Note: the PDK is modified. The flow below ran on IHP SG13G2 with a modified .lib file, in which the cells' delays, pin capacitances and power were randomly rescaled. The results are therefore not those of the original IHP SG13G2. The other PDK files (.lef, .gds, wire RC) are unchanged.

--- src/rtl/mem_access_ctrl.sv ---
// Command-to-RAM access controller: valid/ready command in, single-beat
// RAM strobe, registered response held until the upstream consumes it.
module mem_access_ctrl #(
    parameter int DEPTH = 32,
    parameter int AW    = 12
) (
    input  logic          clk,
    input  logic          rst,
    input  logic          cmd_valid,
    output logic          cmd_ready,
    input  logic          cmd_write,
    input  logic [AW-1:0] cmd_addr,
    input  logic [7:0]    cmd_wdata,
    output logic          rsp_valid,
    input  logic          rsp_ready,
    output logic [7:0]    rsp_data,
    output logic          rsp_error,
    output logic          request_ram,
    output logic          mem_control,
    output logic [AW-1:0] mem_addr,
    output logic [7:0]    mem_data_in,
    input  logic [7:0]    mem_data_out
);

    typedef enum logic [1:0] {
        S_IDLE,
        S_ISSUE,
        S_WAIT,
        S_RESP
    } state_t;

    // one extra bit so DEPTH == 2**AW still compares correctly
    localparam logic [AW:0] LP_DEPTH = (AW+1)'(DEPTH);

    state_t        r_state;
    state_t        w_next;
    logic          r_write;
    logic          r_request_ram;
    logic          r_mem_control;
    logic [AW-1:0] r_mem_addr;
    logic [7:0]    r_mem_data_in;
    logic          r_rsp_valid;
    logic [7:0]    r_rsp_data;
    logic          r_rsp_error;

    logic          w_write;
    logic          w_request_ram;
    logic          w_mem_control;
    logic [AW-1:0] w_mem_addr;
    logic [7:0]    w_mem_data_in;
    logic          w_rsp_valid;
    logic [7:0]    w_rsp_data;
    logic          w_rsp_error;
    logic          w_in_range;

    assign w_in_range = ({1'b0, cmd_addr} < LP_DEPTH);

    assign cmd_ready   = (r_state == S_IDLE) && !rst;
    assign request_ram = r_request_ram;
    assign mem_control = r_mem_control;
    assign mem_addr    = r_mem_addr;
    assign mem_data_in = r_mem_data_in;
    assign rsp_valid   = r_rsp_valid;
    assign rsp_data    = r_rsp_data;
    assign rsp_error   = r_rsp_error;

    always_comb begin
        w_next        = r_state;
        w_write       = r_write;
        w_request_ram = 1'b0;
        w_mem_control = 1'b0;
        w_mem_addr    = r_mem_addr;
        w_mem_data_in = r_mem_data_in;
        w_rsp_valid   = r_rsp_valid;
        w_rsp_data    = r_rsp_data;
        w_rsp_error   = r_rsp_error;
        unique case (r_state)
            S_IDLE: begin
                if (cmd_valid) begin
                    w_write = cmd_write;
                    if (w_in_range) begin
                        w_next        = S_ISSUE;
                        w_request_ram = 1'b1;
                        w_mem_control = ~cmd_write;
                        w_mem_addr    = cmd_addr;
                        w_mem_data_in = cmd_wdata;
                    end else begin
                        w_next      = S_RESP;
                        w_rsp_valid = 1'b1;
                        w_rsp_data  = 8'h00;
                        w_rsp_error = 1'b1;
                    end
                end
            end
            S_ISSUE: begin
                if (r_write) begin
                    w_next      = S_RESP;
                    w_rsp_valid = 1'b1;
                    w_rsp_data  = 8'h00;
                    w_rsp_error = 1'b0;
                end else begin
                    w_next = S_WAIT;
                end
            end
            S_WAIT: begin
                // RAM read data is valid during this cycle only
                w_next      = S_RESP;
                w_rsp_valid = 1'b1;
                w_rsp_data  = mem_data_out;
                w_rsp_error = 1'b0;
            end
            S_RESP: begin
                if (rsp_ready) begin
                    w_next      = S_IDLE;
                    w_rsp_valid = 1'b0;
                    w_rsp_data  = 8'h00;
                    w_rsp_error = 1'b0;
                end
            end
        endcase
    end

    always_ff @(posedge clk or posedge rst) begin
        if (rst) begin
            r_state       <= S_IDLE;
            r_write       <= 1'b0;
            r_request_ram <= 1'b0;
            r_mem_control <= 1'b0;
            r_mem_addr    <= '0;
            r_mem_data_in <= 8'h00;
            r_rsp_valid   <= 1'b0;
            r_rsp_data    <= 8'h00;
            r_rsp_error   <= 1'b0;
        end else begin
            r_state       <= w_next;
            r_write       <= w_write;
            r_request_ram <= w_request_ram;
            r_mem_control <= w_mem_control;
            r_mem_addr    <= w_mem_addr;
            r_mem_data_in <= w_mem_data_in;
            r_rsp_valid   <= w_rsp_valid;
            r_rsp_data    <= w_rsp_data;
            r_rsp_error   <= w_rsp_error;
        end
    end

endmodule

--- config.mk ---
export PLATFORM = ihp-sg13g2
export DESIGN_NAME = mem_access_ctrl
export DESIGN_NICKNAME = d
export VERILOG_FILES = /design/src/rtl/mem_access_ctrl.sv
export SDC_FILE = /design/constraint.sdc
export NUM_CORES = 1
export LEC_CHECK = 0
export ABC_CLOCK_PERIOD_IN_PS = 1300
export BUFFER_PORTS_ARGS = -buffer_cell sg13g2_buf_2
export CORE_UTILIZATION = 52
export CTS_CLUSTER_DIAMETER = 100
export DETAILED_ROUTE_END_ITERATION = 10
export GPL_ROUTABILITY_DRIVEN = 0
export LIB_FILES = /design/modified/sg13g2_stdcell_typ_1p20V_25C.lib
export PLACE_DENSITY = 0.86
export SLEW_MARGIN = 10
export SYNTH_ARGS = -nofsm -noshare
export SYNTH_HDL_FRONTEND = slang
export SYNTH_SLANG_ARGS = --single-unit
--- constraint.sdc ---
create_clock -name clk -period 1.3 [get_ports clk]
set_input_delay 0.065 -clock clk [delete_from_list [all_inputs] [get_ports clk]]
set_output_delay 0.065 -clock clk [all_outputs]
set_load 0.05 [all_outputs]
--- ihp-sg13g2_excerpts/config.mk ---
# Excerpt of ihp-sg13g2/config.mk
# A value set with ?= is a default, which the design's own settings replace.
export DONT_USE_CELLS += \
sg13g2_lgcp_1 \
sg13g2_sighold \
sg13g2_slgcp_1 \
sg13g2_dfrbp_2
export CORE_MARGIN ?= 17.5
export PLACE_DENSITY ?= 0.65
export MIN_ROUTING_LAYER    ?= Metal2
export MAX_ROUTING_LAYER    ?= Metal5
--- ihp-sg13g2_excerpts/tech.lef ---
# Excerpt of ihp-sg13g2/lef/sg13g2_tech.lef
LAYER Metal1
  TYPE ROUTING ;
  DIRECTION HORIZONTAL ;
  PITCH 0.42 ;
  WIDTH 0.16 ;
END Metal1
LAYER Metal2
  TYPE ROUTING ;
  DIRECTION VERTICAL ;
  PITCH 0.48 ;
  WIDTH 0.20 ;
END Metal2
LAYER Metal3
  TYPE ROUTING ;
  DIRECTION HORIZONTAL ;
  PITCH 0.42 ;
  WIDTH 0.20 ;
END Metal3
LAYER Metal4
  TYPE ROUTING ;
  DIRECTION VERTICAL ;
  PITCH 0.48 ;
  WIDTH 0.20 ;
END Metal4
LAYER Metal5
  TYPE ROUTING ;
  DIRECTION HORIZONTAL ;
  PITCH 0.42 ;
  WIDTH 0.20 ;
END Metal5
# Excerpt of ihp-sg13g2/lef/sg13g2_stdcell.lef
SITE CoreSite
  CLASS CORE ;
  SIZE 0.48 BY 3.78 ;
END CoreSite
--- ihp-sg13g2_excerpts/setRC.tcl ---
# Excerpt of ihp-sg13g2/setRC.tcl
# kohm/um and pF/um, for estimates until the routed wires are extracted.
set_layer_rc -layer Metal2 -resistance 2.53519E-03 -capacitance 1.69121E-04
set_layer_rc -layer Metal3 -resistance 1.54329E-03 -capacitance 1.82832E-04
set_layer_rc -layer Metal4 -resistance 6.31424E-04 -capacitance 1.66454E-04
set_layer_rc -layer Metal5 -resistance 6.84051E-04 -capacitance 8.57431E-05
set_wire_rc -signal -resistance 2.07259E-03 -capacitance 1.73072E-04
set_wire_rc -clock -resistance 2.48603E-03 -capacitance 1.44812E-04
--- ihp-sg13g2_excerpts/modified/cells.lib ---
/* Modified .lib (not the original IHP SG13G2 values) */
/* An excerpt, not the whole library; the values are the modified ones that the flow read. It holds,
   for a selection of cell families, the type with the most instances after synthesis of run 1. Some
   cells of the worst setup path after synthesis of run 1 are included. Some of that path's arcs
   have their delay table, with only the index points near the path's slews and loads. Of an arc's
   conditions, only those that set its delay on the path are kept. The other tables are samples, cut
   to their first index points. Other cells, attributes and tables are omitted. */
/* /design/modified/sg13g2_stdcell_typ_1p20V_25C.lib (modified) */
library (sg13g2_stdcell_typ_1p20V_25C) {
  delay_model : table_lookup;
  capacitive_load_unit (1,pf);
  leakage_power_unit : "1pW";
  time_unit : "1ns";
  voltage_unit : "1V";
  nom_voltage : 1.2;
  power_lut_template (POWER_7x7ds1) {
    variable_1 : input_transition_time;
    variable_2 : total_output_net_capacitance;
  }
  lu_table_template (TIMING_DELAY_7x7ds1) {
    variable_1 : input_net_transition;
    variable_2 : total_output_net_capacitance;
  }
  power_lut_template (passive_POWER_7x1ds1) {
    variable_1 : input_transition_time;
  }
  cell (sg13g2_a21o_1) {
    area : 12.7008;
    cell_leakage_power : 231.112;
    pin (X) {
      direction : "output";
      function : "((A1*A2)+B1)";
      timing () {
        related_pin : "A1";
        timing_sense : positive_unate;
        timing_type : combinational;
        cell_rise (TIMING_DELAY_7x7ds1) {
          index_1 ("0.0186, 0.0966");
          index_2 ("0.001, 0.0234, 0.039");
          values ( \
            "0.067038, 0.125712, 0.162243", \
            "0.0968137, 0.155591, 0.192104" \
          );
        }
      }
      internal_power () {
        related_pin : "B1";
        rise_power (POWER_7x7ds1) {
          index_1 ("0.0186, 0.0966");
          index_2 ("0.001, 0.0234");
          values ( \
            "0.00675532, 0.00720511", \
            "0.0063705, 0.00675223" \
          );
        }
      }
    }
    pin (A1) {
      direction : "input";
      capacitance : 0.00230994;
      rise_capacitance : 0.00230348;
      fall_capacitance : 0.00231641;
    }
    pin (A2) {
      direction : "input";
      capacitance : 0.00238624;
      rise_capacitance : 0.00242368;
      fall_capacitance : 0.00234879;
    }
    pin (B1) {
      direction : "input";
      capacitance : 0.00223689;
      rise_capacitance : 0.00229157;
      fall_capacitance : 0.00218221;
    }
  }
  cell (sg13g2_and2_1) {
    area : 9.072;
    cell_leakage_power : 129.353;
    pin (X) {
      direction : "output";
      function : "(A*B)";
      timing () {
        related_pin : "A";
        timing_sense : positive_unate;
        timing_type : combinational;
        cell_rise (TIMING_DELAY_7x7ds1) {
          index_1 ("0.0186, 0.0966");
          index_2 ("0.001, 0.0234, 0.039");
          values ( \
            "0.053038, 0.108066, 0.143028", \
            "0.0787898, 0.134596, 0.169498" \
          );
        }
      }
    }
    pin (A) {
      direction : "input";
      capacitance : 0.00261884;
      rise_capacitance : 0.0026207;
      fall_capacitance : 0.00261696;
    }
    pin (B) {
      direction : "input";
      capacitance : 0.0026122;
      rise_capacitance : 0.00266718;
      fall_capacitance : 0.00255722;
    }
  }
  cell (sg13g2_buf_4) {
    area : 14.5152;
    cell_leakage_power : 303.619;
    pin (X) {
      direction : "output";
      function : "A";
      timing () {
        related_pin : "A";
        timing_sense : positive_unate;
        timing_type : combinational;
        cell_fall (TIMING_DELAY_7x7ds1) {
          index_1 ("0.0186, 0.0966");
          index_2 ("0.001, 0.0936");
          values ( \
            "0.0393401, 0.079787", \
            "0.0629024, 0.103985" \
          );
        }
      }
    }
    pin (A) {
      direction : "input";
      capacitance : 0.00362811;
      rise_capacitance : 0.00378202;
      fall_capacitance : 0.00347421;
    }
  }
  cell (sg13g2_buf_8) {
    area : 23.5872;
    pin (X) {
      direction : "output";
      function : "A";
      timing () {
        related_pin : "A";
        timing_sense : positive_unate;
        timing_type : combinational;
        cell_fall (TIMING_DELAY_7x7ds1) {
          index_1 ("0.0186, 0.0966, 0.174");
          index_2 ("0.001, 0.1872");
          values ( \
            "0.0397157, 0.0810079", \
            "0.0631247, 0.105179", \
            "0.0787103, 0.122128" \
          );
        }
      }
    }
    pin (A) {
      direction : "input";
      capacitance : 0.00839446;
      rise_capacitance : 0.00853467;
      fall_capacitance : 0.00825427;
    }
  }
  cell (sg13g2_dfrbpq_1) {
    area : 48.9888;
    cell_leakage_power : 505.411;
    pin (Q) {
      direction : "output";
      function : "IQ";
      timing () {
        related_pin : "CLK";
        timing_sense : non_unate;
        timing_type : rising_edge;
        cell_fall (TIMING_DELAY_7x7ds1) {
          index_1 ("0.0186, 0.0966");
          index_2 ("0.001, 0.0234, 0.039");
          values ( \
            "0.0817711, 0.110833, 0.129177", \
            "0.101704, 0.130832, 0.14925" \
          );
        }
      }
    }
    pin (CLK) {
      direction : "input";
      capacitance : 0.00268659;
      rise_capacitance : 0.00288027;
      fall_capacitance : 0.00246063;
      internal_power () {
        rise_power (passive_POWER_7x1ds1) {
          index_1 ("0.0186, 0.0966, 0.174");
          values ( \
            "0.0204366, 0.0197219, 0.0197708" \
          );
        }
      }
    }
    pin (D) {
      direction : "input";
      capacitance : 0.00137703;
      rise_capacitance : 0.00136724;
      fall_capacitance : 0.00138683;
    }
    pin (RESET_B) {
      direction : "input";
      capacitance : 0.00493406;
      rise_capacitance : 0.00494369;
      fall_capacitance : 0.00492603;
    }
    ff (IQ,IQN) {
      clear : "RESET_B'";
      clocked_on : "CLK";
      next_state : "D";
    }
  }
  cell (sg13g2_inv_1) {
    area : 5.4432;
    cell_leakage_power : 100.805;
    pin (Y) {
      direction : "output";
      function : "!(A)";
      timing () {
        related_pin : "A";
        timing_sense : negative_unate;
        timing_type : combinational;
        cell_rise (TIMING_DELAY_7x7ds1) {
          index_1 ("0.0186, 0.0966");
          index_2 ("0.001, 0.0234, 0.039");
          values ( \
            "0.0125445, 0.0517871, 0.0781636", \
            "0.0242984, 0.0777012, 0.105129" \
          );
        }
      }
    }
    pin (A) {
      direction : "input";
      capacitance : 0.00278143;
      rise_capacitance : 0.00283162;
      fall_capacitance : 0.00273124;
    }
  }
  cell (sg13g2_mux2_1) {
    area : 18.144;
    cell_leakage_power : 234.022;
    pin (X) {
      direction : "output";
      function : "(!S*A0)+(S*A1)";
      timing () {
        related_pin : "S";
        timing_sense : negative_unate;
        timing_type : combinational;
        when : "(A0 * !A1)";
        cell_rise (TIMING_DELAY_7x7ds1) {
          index_1 ("0.0186, 0.0966");
          index_2 ("0.001, 0.0234");
          values ( \
            "0.0681816, 0.109034", \
            "0.0878292, 0.128743" \
          );
        }
      }
      internal_power () {
        related_pin : "S";
        rise_power (POWER_7x7ds1) {
          index_1 ("0.0186, 0.0966, 0.174");
          index_2 ("0.001, 0.0234, 0.039");
          values ( \
            "0.0154305, 0.0160775, 0.0161243", \
            "0.0152752, 0.0158894, 0.0159887", \
            "0.0152222, 0.015716, 0.0158208" \
          );
        }
      }
    }
    pin (A0) {
      direction : "input";
      capacitance : 0.00258591;
      rise_capacitance : 0.0026254;
      fall_capacitance : 0.00254641;
    }
    pin (A1) {
      direction : "input";
      capacitance : 0.00268269;
      rise_capacitance : 0.00272202;
      fall_capacitance : 0.00264336;
    }
    pin (S) {
      direction : "input";
      capacitance : 0.00469679;
      rise_capacitance : 0.00473983;
      fall_capacitance : 0.00465375;
    }
  }
  cell (sg13g2_nand2_1) {
    area : 7.2576;
    cell_leakage_power : 147.867;
    pin (Y) {
      direction : "output";
      function : "!(A*B)";
    }
    pin (A) {
      direction : "input";
      capacitance : 0.00251076;
      rise_capacitance : 0.00254705;
      fall_capacitance : 0.00247447;
    }
    pin (B) {
      direction : "input";
      capacitance : 0.00259096;
      rise_capacitance : 0.00269355;
      fall_capacitance : 0.00248837;
    }
  }
  cell (sg13g2_nand4_1) {
    area : 10.8864;
    pin (Y) {
      direction : "output";
      function : "!(A*B*C*D)";
      timing () {
        related_pin : "D";
        timing_sense : negative_unate;
        timing_type : combinational;
        cell_fall (TIMING_DELAY_7x7ds1) {
          index_1 ("0.0186, 0.0966");
          index_2 ("0.001, 0.0234, 0.039");
          values ( \
            "0.0638764, 0.200885, 0.295248", \
            "0.0837714, 0.223288, 0.317929" \
          );
        }
      }
    }
    pin (A) {
      direction : "input";
      capacitance : 0.0024978;
      rise_capacitance : 0.00252515;
      fall_capacitance : 0.00247043;
    }
    pin (B) {
      direction : "input";
      capacitance : 0.002619;
      rise_capacitance : 0.00270307;
      fall_capacitance : 0.00253491;
    }
    pin (C) {
      direction : "input";
      capacitance : 0.00263529;
      rise_capacitance : 0.00273043;
      fall_capacitance : 0.00254016;
    }
    pin (D) {
      direction : "input";
      capacitance : 0.00260943;
      rise_capacitance : 0.0027155;
      fall_capacitance : 0.00250336;
    }
  }
  cell (sg13g2_nor2_2) {
    area : 10.8864;
    pin (Y) {
      direction : "output";
      function : "!(A+B)";
      timing () {
        related_pin : "A";
        timing_sense : negative_unate;
        timing_type : combinational;
        cell_rise (TIMING_DELAY_7x7ds1) {
          index_1 ("0.0186, 0.0966");
          index_2 ("0.001, 0.0234");
          values ( \
            "0.0196973, 0.0531015", \
            "0.031364, 0.068449" \
          );
        }
      }
    }
    pin (A) {
      direction : "input";
      capacitance : 0.00528102;
      rise_capacitance : 0.00523942;
      fall_capacitance : 0.00532263;
    }
    pin (B) {
      direction : "input";
      capacitance : 0.00509993;
      rise_capacitance : 0.00523352;
      fall_capacitance : 0.00496633;
    }
  }
  cell (sg13g2_nor2b_1) {
    area : 9.072;
    cell_leakage_power : 225.346;
    pin (Y) {
      direction : "output";
      function : "!(A+!B_N)";
    }
    pin (A) {
      direction : "input";
      capacitance : 0.00266037;
      rise_capacitance : 0.00272762;
      fall_capacitance : 0.00259312;
    }
    pin (B_N) {
      direction : "input";
      capacitance : 0.002062;
      rise_capacitance : 0.00208948;
      fall_capacitance : 0.00203452;
    }
  }
  cell (sg13g2_o21ai_1) {
    area : 9.072;
    cell_leakage_power : 160.833;
    pin (Y) {
      direction : "output";
      function : "!((A1+A2)*B1)";
      timing () {
        related_pin : "A1";
        timing_sense : negative_unate;
        timing_type : combinational;
        cell_rise (TIMING_DELAY_7x7ds1) {
          index_1 ("0.0186, 0.0966");
          index_2 ("0.001, 0.0234, 0.039");
          values ( \
            "0.035426, 0.118522, 0.175422", \
            "0.0505346, 0.135697, 0.192746" \
          );
        }
      }
    }
    pin (A1) {
      direction : "input";
      capacitance : 0.00337155;
      rise_capacitance : 0.00346418;
      fall_capacitance : 0.00327892;
    }
    pin (A2) {
      direction : "input";
      capacitance : 0.0033406;
      rise_capacitance : 0.00352754;
      fall_capacitance : 0.00315366;
    }
    pin (B1) {
      direction : "input";
      capacitance : 0.00320963;
      rise_capacitance : 0.00329962;
      fall_capacitance : 0.00311964;
    }
  }
}
# results with the modified .lib
Yosys cells after proc, flatten, opt, wreduce, memory -nomap -nowiden

Cells that the tools add are included.

Reductions and logical operators: 7
$lt $le $gt $ge: 1
Multiplexer cells: 23
Bitwise gates (word level): 1
Equality and inequality tests: 7

Operators with widths:

| operator                                                     | count |
|---|---|
| 2-to-1 mux 8 bit                                             | 4 |
| one-hot mux 8 bit (4 select lines)                           | 1 |
| less-than comparator 12 x 6 -> 1 bit (second input constant) | 1 |
| 2-to-1 mux 1 bit                                             | 12 |
| != test 2 bit (second input constant)                        | 4 |
| one-hot mux 1 bit (4 select lines)                           | 2 |
| one-hot mux 2 bit (4 select lines)                           | 1 |
| 2-to-1 mux 2 bit                                             | 3 |
| equality test 2 bit (second input constant)                  | 2 |
| AND reduction 2 bit                                          | 2 |
| AND reduction 4 bit                                          | 1 |
| AND reduction 3 bit                                          | 1 |
| equality test 2 x 1 -> 1 bit (second input constant)         | 1 |
| zero test 2 bit                                              | 1 |
| logical AND 1 bit                                            | 1 |
| zero test 1 bit                                              | 1 |
| NOT 1 bit                                                    | 1 |

Output and inout bits: 33
Logic and storage cells: 48
Flip-flop bits (word level): 35

Logic depth before layout (Yosys ltp)

Gate-level depths: netlist of run 1.

Depth in word-level cells: 4
Mapped depth: 6
Gate-level depth less buffers: 3

Least setup slack after synthesis of run 1

Ideal clock, no wire load.

Path kind: reg2reg
Start point: register r_state[0]
End point: register r_mem_data_in[7] (netlist: mem_data_in[7])
Cell stages (with the launch flop): 7
Required time: 1239 ps
Clock period less this slack: 491 ps
Setup time: 61 ps
Slack: 809 ps
Arrival: 430 ps
Path through: dfrbpq_1 > buf_4 > nor2_2 > nand4_1 > buf_4 > buf_8 > mux2_1

Word-level cells in the longest chain between the ends: 2

RTL lines:

| element                              | line | text |
|---|---|---|
| from (decl)                          | 35   | `state_t r_state;` |
| from (signal assigned)               | 135  | `r_state <= w_next;` |
| zero test 2 bit                      | 77   | `unique case (r_state)` |
| AND reduction 3 bit (no source line) | --   |  |
| to (signal assigned)                 | 140  | `r_mem_data_in <= w_mem_data_in;` |
| to (decl)                            | 41   | `logic [7:0] r_mem_data_in;` |

Every way passes these cells.
A chain may end at the register's enable or synchronous reset.

Worst setup path in the final report of run 1

Start point: register r_state[0]
End point: register r_mem_data_in[4] (netlist: mem_data_in[4])

Same word-level chain as after synthesis.

The excerpt's cells in the synthesized netlist of run 1

Cells by type:

| library cell     | count | total area (µm²) |
|---|---|---|
| dfrbpq_1         | 35    | 1714.6 |
| mux2_1           | 12    | 217.7 |
| inv_1            | 12    | 65.3 |
| a21o_1           | 11    | 139.7 |
| o21ai_1          | 10    | 90.7 |
| nand2_1          | 10    | 72.6 |
| and2_1           | 8     | 72.6 |
| buf_4            | 3     | 43.5 |
| nor2b_1          | 2     | 18.1 |
| buf_8            | 1     | 23.6 |
| nand4_1          | 1     | 10.9 |
| nor2_2           | 1     | 10.9 |
| other types (11) | 17    | 243.0 |
| total            | 123   | 2723.3 |

Slew, load and delay along the worst setup path after synthesis of run 1

Ideal clock, no wire load.

Path kind: reg2reg
Clock arrival at the launching flip-flop: 0.0000 ns

Arc by arc:

| library cell | pins   | edge in and out | input transition (ns) | load capacitance (pF) | arc delay (ns) |
|---|---|---|---|---|---|
| dfrbpq_1     | CLK->Q | rise->fall      | 0.0000                | 0.0035                | 0.0802 |
| buf_4        | A->X   | fall->fall      | 0.0114                | 0.0280                | 0.0490 |
| nor2_2       | A->Y   | fall->rise      | 0.0226                | 0.0107                | 0.0348 |
| nand4_1      | D->Y   | rise->fall      | 0.0311                | 0.0035                | 0.0822 |
| buf_4        | A->X   | fall->fall      | 0.0636                | 0.0340                | 0.0675 |
| buf_8        | A->X   | fall->fall      | 0.0262                | 0.0279                | 0.0480 |
| mux2_1       | S->X   | fall->rise      | 0.0165                | 0.0014                | 0.0683 |

Arrival: 0.4300 ns
Required time: 1.2391 ns
Slack: 0.8091 ns

# results with the modified .lib
==> results.txt, run 1 <==
Status -> finished, final reports clean
First-pass GRT wire length -> 8460 um
Tap cells -> 0
Worst-path cell chain -> nor2_2 -> nand4_1 -> buf_2 -> mux2_1
Highest-count cells in the layout ignoring fill and taps -> buf_2 (66), dfrbpq_1 (35), inv_1 (17)
Worst R2R Setup Slack -> 600 ps
Final Non-Filler Cells -> 206
Grt total ovfl -> 0
Share of post-route cells with drive strength above 1 -> 0.3932
DIE AREA -> 11,530 um2
Initial antenna violation count -> 0
Net Sw Power -> 826.0 uW
Hold WC Path Type -> input pin to flop
Worst rel slew slack -> 0.8879
Vias/cell -> 5.495
Fillers -> 240
Worst path max stage delay -> 260 ps
Clock buffer depth -> 2
Crit start category -> flop
Clk root buf -> buf_4
Vias in the first global route -> 1,192
Placed insts -> 192
Worst endpoint required time -> 1360 ps
Total CTS buffers -> 9
Synth cell types -> 23
Via count -> 1,132
Final worst setup slack -> 597.5 ps
Max-Cap Viols -> 0
Reg2reg end -> mem_data_in[4]
Drt drc -> 0
Diodes inserted -> 0
Final Max Tran Viols -> 0
WL/cell -> 27.14 um
Worst r2r src -> r_state[0]
Post-Syn Area -> 2723 um2
Sw frac -> 0.1743
Sequential power share -> 0.696
DR iter-0 viols -> 41
Hold Crit Start -> cmd_write
Finished Cell Area -> 3426 um2
Worst clock skew -> 1.690 ps
Worst Hold End -> mem_control
Die width -> 107.4 um
Post-placement cell area -> 3268 um2
Lkg Pwr -> 136.2 nW
DRT Pass-1 Iters -> 4
Synth Warn # -> 1
Die Ht -> 107.4 um
Total Power -> 4.739 mW
Hold_ws -> 6.351 ps
Hold_buf cts -> 0
Worst Max-Slew Pin Slew -> 281.1 ps
Crit Path Max Fanout -> 8
Fmax -> 1423 MHz
Syn_area_per_cell -> 22.14 um2
Tcrit/Tclk final -> 0.5404
RSZ-0062 raised after global routing -> false
Clk Latency, worst-skew pair -> 120 ps
Clock sink count -> 35
Tmin final -> 702.5 ps
Most common cell after layout, fill and taps aside -> buf_2
Starting Density -> 0.5559
TritonCTS clock tree -> done
Post-Route WL -> 5591 um
Final ANT Viol Nets -> 0
Core Util, Final -> 0.6993
Yosys reg bits -> 35
Core area -> 4899 um2
Max-fanout violation count -> 0
DP Wirelength -> 4508 um
I/O pin count -> 66
Hold Fails Final Rpt -> 0
Setup violators final -> 0
Pre-CTS setup slack -> 527.1 ps
Reg clk slew, reported paths -> 20 ps
Combinational Power Share -> 0.175
Cells after Synth -> 123
Reg2reg path depth -> 4
CP bufs+invs -> 1
Hold depth -> 2
Largest net degree at the start of global routing -> 9
Site Rows -> 18
CTS resizes -> 0
Nets -> 236
Crit path max-delay family -> simple AND/OR/NAND/NOR gates
GR Util All Layers -> 0.06904
Layout area overhead -> 25.78%
Htree depth -> 3
CP endpoint kind -> flop
PwrDens -> 1384 nW/um2
Crit path arrival time -> 770 ps
Port bufs -> 65
Max VDD drop -> 10,430 uV
Synth Net Count -> 156
Setup bufs post-CTS -> 0
Int Pwr -> 3.913 mW
Setup TNS -> 0 ps
Seq/Total Area, Yosys -> 0.6296
Slowest cell on crit path -> nand4_1
Crit Path Class -> flop to flop
Clock share of power -> 0.129
==> sequential cells by signal, summed over array words and instances, names as in the netlist <==
signal and count:
mem_control 1, r_write 1, mem_data_in 8, mem_addr 12
rsp_error 1, r_state 2, request_ram 1, rsp_valid 1
rsp_data 8
==> cells by family (layout without fill, tap and decap cells) <==
kind of cell,after synthesis,in the layout,share of synthesized area
compound gates,26,26,0.1059
buf+inv,19,102,0.07062
flops,35,35,0.6296
mux,14,14,0.09461
simple gates,29,29,0.09927
==> power groups by stage <==
stage	combinational, mW	sequential, mW	clock, mW
final	0.829	3.30	0.614
after floorplan	0.341	3.53	0
after detailed placement	0.830	3.32	0
after global routing	0.888	3.31	0.667
after global placement	0.808	3.30	0
after CTS	0.834	3.30	0.625
==> layer usage <==
metal,vias up,wire (um),track usage
Metal1,601,-,-
Metal2,523,3527,0.2023
Metal3,8,2016,0.08825
Metal4,0,47,0
Metal5,-,0,0
==> worst reg2reg max path, stage by stage (launching register included) <==
cell      delay, ps
dfrbpq_1        120
nor2_2           50
nand4_1         260
buf_2           140
mux2_1           90
==> layout make-up <==
class,count,area [um2],area share
multi-input cells,69,816.5,0.2383
clock inverters,5,27.22,0.007945
flip-flops and latches,35,1715,0.5005
clock buffers,9,130.6,0.03814
repair buffers,76,671.3,0.1960
inverters,12,65.32,0.01907
==> synth_stat cells <==
library cell / n / area, um2
a21o_1: 11 / 139.7
a21oi_2: 1 / 14.52
a22oi_1: 4 / 43.39
and2_1: 8 / 72.58
buf_1: 2 / 14.52
buf_16: 1 / 45.36
buf_4: 3 / 43.55
buf_8: 1 / 23.59
dfrbpq_1: 35 / 1715
inv_1: 12 / 65.32
mux2_1: 12 / 217.7
mux2_2: 2 / 39.92
nand2_1: 10 / 72.58
nand2b_1: 1 / 9.072
nand3b_1: 1 / 12.70
nand4_1: 1 / 10.89
nor2_1: 1 / 7.258
nor2_2: 1 / 10.89
nor2b_1: 2 / 18.14
nor3_1: 2 / 18.14
nor3_2: 1 / 16.33
nor4_2: 1 / 21.77
o21ai_1: 10 / 90.72
==> worst max path at each step <==
stage	slack (ps)	cells past startpoint	to	startpoint
6_report	600	4	mem_data_in[4]	r_state[0]
4_1_cts	580	4	mem_data_in[4]	r_state[0]
2_1_floorplan	810	1	mem_addr[0]	rst
5_1_grt	510	4	mem_data_in[4]	r_state[0]
3_5_place_dp	530	5	mem_addr[1]	cmd_addr[10]
3_3_place_gp	560	5	mem_data_in[6]	cmd_addr[10]
No activity file was read; power rests on OpenSTA's default activity.
==> run 2, diff against run 1 <==
--- a/config.mk
+++ b/config.mk
@@ -5,14 +5,15 @@
 export SDC_FILE = /design/constraint.sdc
 export NUM_CORES = 1
 export LEC_CHECK = 0
-export ABC_CLOCK_PERIOD_IN_PS = 1300
+export ABC_AREA = 1
+export ABC_CLOCK_PERIOD_IN_PS = 800
 export BUFFER_PORTS_ARGS = -buffer_cell sg13g2_buf_2
-export CORE_UTILIZATION = 52
+export CORE_UTILIZATION = 48
 export CTS_CLUSTER_DIAMETER = 100
 export DETAILED_ROUTE_END_ITERATION = 10
 export GPL_ROUTABILITY_DRIVEN = 0
 export LIB_FILES = /design/modified/sg13g2_stdcell_typ_1p20V_25C.lib
-export PLACE_DENSITY = 0.86
+export PLACE_DENSITY = 0.8
 export SLEW_MARGIN = 10
 export SYNTH_ARGS = -nofsm -noshare
 export SYNTH_HDL_FRONTEND = slang
==> constraint.sdc (replaced) <==
create_clock -name clk -period 0.8 [get_ports clk]
set_input_delay 0.04 -clock clk [delete_from_list [all_inputs] [get_ports clk]]
set_output_delay 0.04 -clock clk [all_outputs]
set_load 0.05 [all_outputs]
# results with the modified .lib
==> run 2 against run 1 <==
Net effect:
- non-clock buffer count grew 8
- synthesized area shrank 1.3%
- hold slack gained 5.6 ps
- combinational power grew 59%
- cell count grew 23%
- sequential share of layout area shrank 2.6 points
- register-to-register slack lost 350 ps
- die area grew 4.7%
- critical path type unchanged
- critical endpoint is now mem_data_in[1]
- largest cell class unchanged
==> results.txt, run 2 <==
Cell taking the most area after synthesis -> dfrbpq_1
Highest-count cells in the layout ignoring fill and taps -> buf_2 (65), inv_1 (35), nor2b_1 (35), dfrbpq_1 (35), nand2_1 (23)
Final Non-Filler Cells -> 254 (+23%)
Clk root buf -> buf_4
Net Sw Power -> 1.318 mW (+60%)
GR Util All Layers -> 0.06404 (-0.004996)
DRT Pass-1 Iters -> 6 (+2)
Share of post-route cells with drive strength above 1 -> 0.3071 (-0.08612)
Worst clock skew -> 2.374 ps (+0.6837 ps)
Clock share of power -> 0.131 (+0.002)
Largest register FFs -> 12 (unchanged)
I/O pin count -> 66 (unchanged)
Max-fanout violation count -> 0 (unchanged)
Synth top area share -> 0.6377 (+0.008037)
Tap cells -> 0 (unchanged)
Synth Warn # -> 1 (unchanged)
Yosys reg bits -> 35 (unchanged)
Worst R2R Setup Slack -> 250 ps (-350 ps)
Worst endpoint required time -> 870 ps (-490 ps)
Reg clk slew, reported paths -> 20 ps (about the same)
Synth Net Count -> 192 (+23%)
Crit start category -> flop
Total CTS buffers -> 9 (unchanged)
Synth cell types -> 12 (-48%)
Worst r2r src -> r_state[0]
Max VDD drop -> 23,530 uV (+130%)
Sequential power share -> 0.696 (about the same)
Initial antenna violation count -> 0 (unchanged)
Largest net degree at the start of global routing -> 9 (unchanged)
Status -> finished, final reports clean
Port bufs -> 65 (unchanged)
DR iter-0 viols -> 32 (-22%)
Vias/cell -> 4.732 (-14%)
PwrDens -> 2113 nW/um2 (+53%)
Crit Path Class -> flop to flop
Setup bufs post-CTS -> 0 (unchanged)
Fillers -> 276 (+15%)
Drt drc -> 0 (unchanged)
Synth cell count leaders -> dfrbpq_1 (35), nor2b_1 (35), inv_1 (30), nand2_1 (23), nor2_1 (12)
Max-Cap Viols -> 0 (unchanged)
Layout area overhead -> 34.28%
Via count -> 1,202 (+6.2%)
First-pass GRT wire length -> 8157 um (-3.6%)
Hold depth -> 3 (+1)
RSZ-0062 raised after global routing -> false
Setup TNS -> 0 ps (unchanged)
Clock sink count -> 35 (unchanged)
DP Wirelength -> 4141 um (-8.2%)
Crit path arrival time -> 620 ps (-150 ps)
Htree depth -> 3 (unchanged)
Tcrit/Tclk final -> 0.6889 (+0.1486)
Cells after Synth -> 159 (+29%)
Hold Crit Start -> mem_data_out[7]
Die width -> 109.8 um (+2.3%)
CP endpoint kind -> flop
Hold Fails Final Rpt -> 0 (unchanged)
Clk Latency, worst-skew pair -> 130 ps (about the same)
Vias in the first global route -> 1,313 (+10%)
Crit Path Max Fanout -> 8 (unchanged)
Sw frac -> 0.1727 (-0.001552)
Placed insts -> 233 (+21%)
Combinational Power Share -> 0.173 (-0.002)
Diodes inserted -> 0 (unchanged)
Site Rows -> 19 (+1)
Core area -> 5343 um2 (+9.1%)
Worst Max-Slew Pin Slew -> 144.6 ps (-136.5 ps)
Register area -> 1715 um2 (unchanged)
Final ANT Viol Nets -> 0 (unchanged)
WL/cell -> 21.12 um (-22%)
Fmax -> 1814 MHz (+27%)
Clock buffer depth -> 2 (unchanged)
Die Ht -> 109.8 um (+2.3%)
Grt total ovfl -> 0 (unchanged)
Int Pwr -> 6.310 mW (+61%)
Most common cell after layout, fill and taps aside -> buf_2
Hold WC Path Type -> input pin to flop
Footprint of the multi-input gates -> 783.8 um2 (-4.0%)
Seq/Total Area, Yosys -> 0.6377 (+0.008037)
Post-Route WL -> 5364 um (-4.1%)
Nets -> 284 (+20%)
TritonCTS clock tree -> done
Worst rel slew slack -> 0.9424 (+0.05446)
Starting Density -> 0.5032 (-0.05270)
Setup violators final -> 0 (unchanged)
Worst Hold End -> rsp_data[7]
Ranking of synthesized cells by area -> dfrbpq_1 (64%), nor2b_1 (12%), nand2_1 (6.2%)
Post-Syn Area -> 2689 um2 (-1.3%)
Reg2reg end -> mem_data_in[1]
Lkg Pwr -> 161.5 nW (+19%)
Reg2reg path depth -> 7 (+3)
Tmin final -> 551.2 ps (-151.3 ps)
Syn_area_per_cell -> 16.91 um2 (-24%)
Post-synth top flop -> dfrbpq_1
DIE AREA -> 12,070 um2 (+4.7%)
Final Max Tran Viols -> 0 (unchanged)
run 2: final cells by class:
type	instances	area share
clock buffer	9	0.03618
clock inverter	5	0.007538
inverter	30	0.04523
multi-input combinational	91	0.2171
sequential	35	0.4749
timing repair buffer	84	0.2191
run 2: timing repair:
| item | in CTS | in global routing |
|---|---|---|
| hold endpoints to repair | 1 | 6 |
| hold buffers | 1 | 6 |
| gates resized for setup | 0 | 0 |
run 2: power by group through the flow:
stage	Sequential (mW)	Combinational (mW)	Clock [mW]
floorplan	5.69	0.484	0
global placement	5.33	1.27	0
detailed placement	5.34	1.29	0
CTS	5.31	1.30	1.02
global route	5.33	1.42	1.11
finish	5.31	1.32	0.999
run 2: worst max path at each step:
| stage | slack (ps) | from | to |
|---|---|---|---|
| floorplan | 330 | rst | mem_addr[0] |
| global placement | 280 | r_state[0] | mem_data_in[1] |
| detailed placement | 260 | r_state[0] | mem_data_in[1] |
| CTS | 250 | r_state[0] | mem_data_in[1] |
| global route | 180 | r_state[0] | mem_data_in[3] |
| finish | 250 | r_state[0] | mem_data_in[1] |
run 2: cell families (layout without fill, tap and decap cells):
logic type	after synthesis	in the layout	synth area share
buffers and inverters	33	128	0.07085
DFF	35	35	0.6377
muxes	1	1	0.006748
AOI/OAI and AO/OA	10	10	0.03374
and+or+nand+nor	80	80	0.2510
run 2: critical path, stage by stage, from the launching register on:
cell,delay (ps)
dfrbpq_1,100
nor2_2,40
nand2_2,50
nor3_2,90
buf_1,110
nand2_1,50
nor2b_1,40
inv_1,10
run 2: metal layers:
metal | up-vias | routed length (um) | track usage
Metal1 | 692 | - | -
Metal5 | - | 0 | 0
Metal3 | 8 | 2420 | 0.09941
Metal4 | 0 | 51 | 0
Metal2 | 502 | 2893 | 0.1655
run 2: per-stage QoR:
step	instance area [um2]	setup slack (ps)	total power, mW	utilization	hold slack (ps)
after floorplan	2689	331.0	6.173	-	66.63
after global placement	3339	275.7	6.599	0.6248	107.8
after detailed placement	3339	256.0	6.631	0.6248	109.9
after CTS	3513	246.5	7.637	0.6574	2.009
after global routing	3611	183.3	7.858	0.6757	5.938
final	3611	248.8	7.628	0.6757	11.98
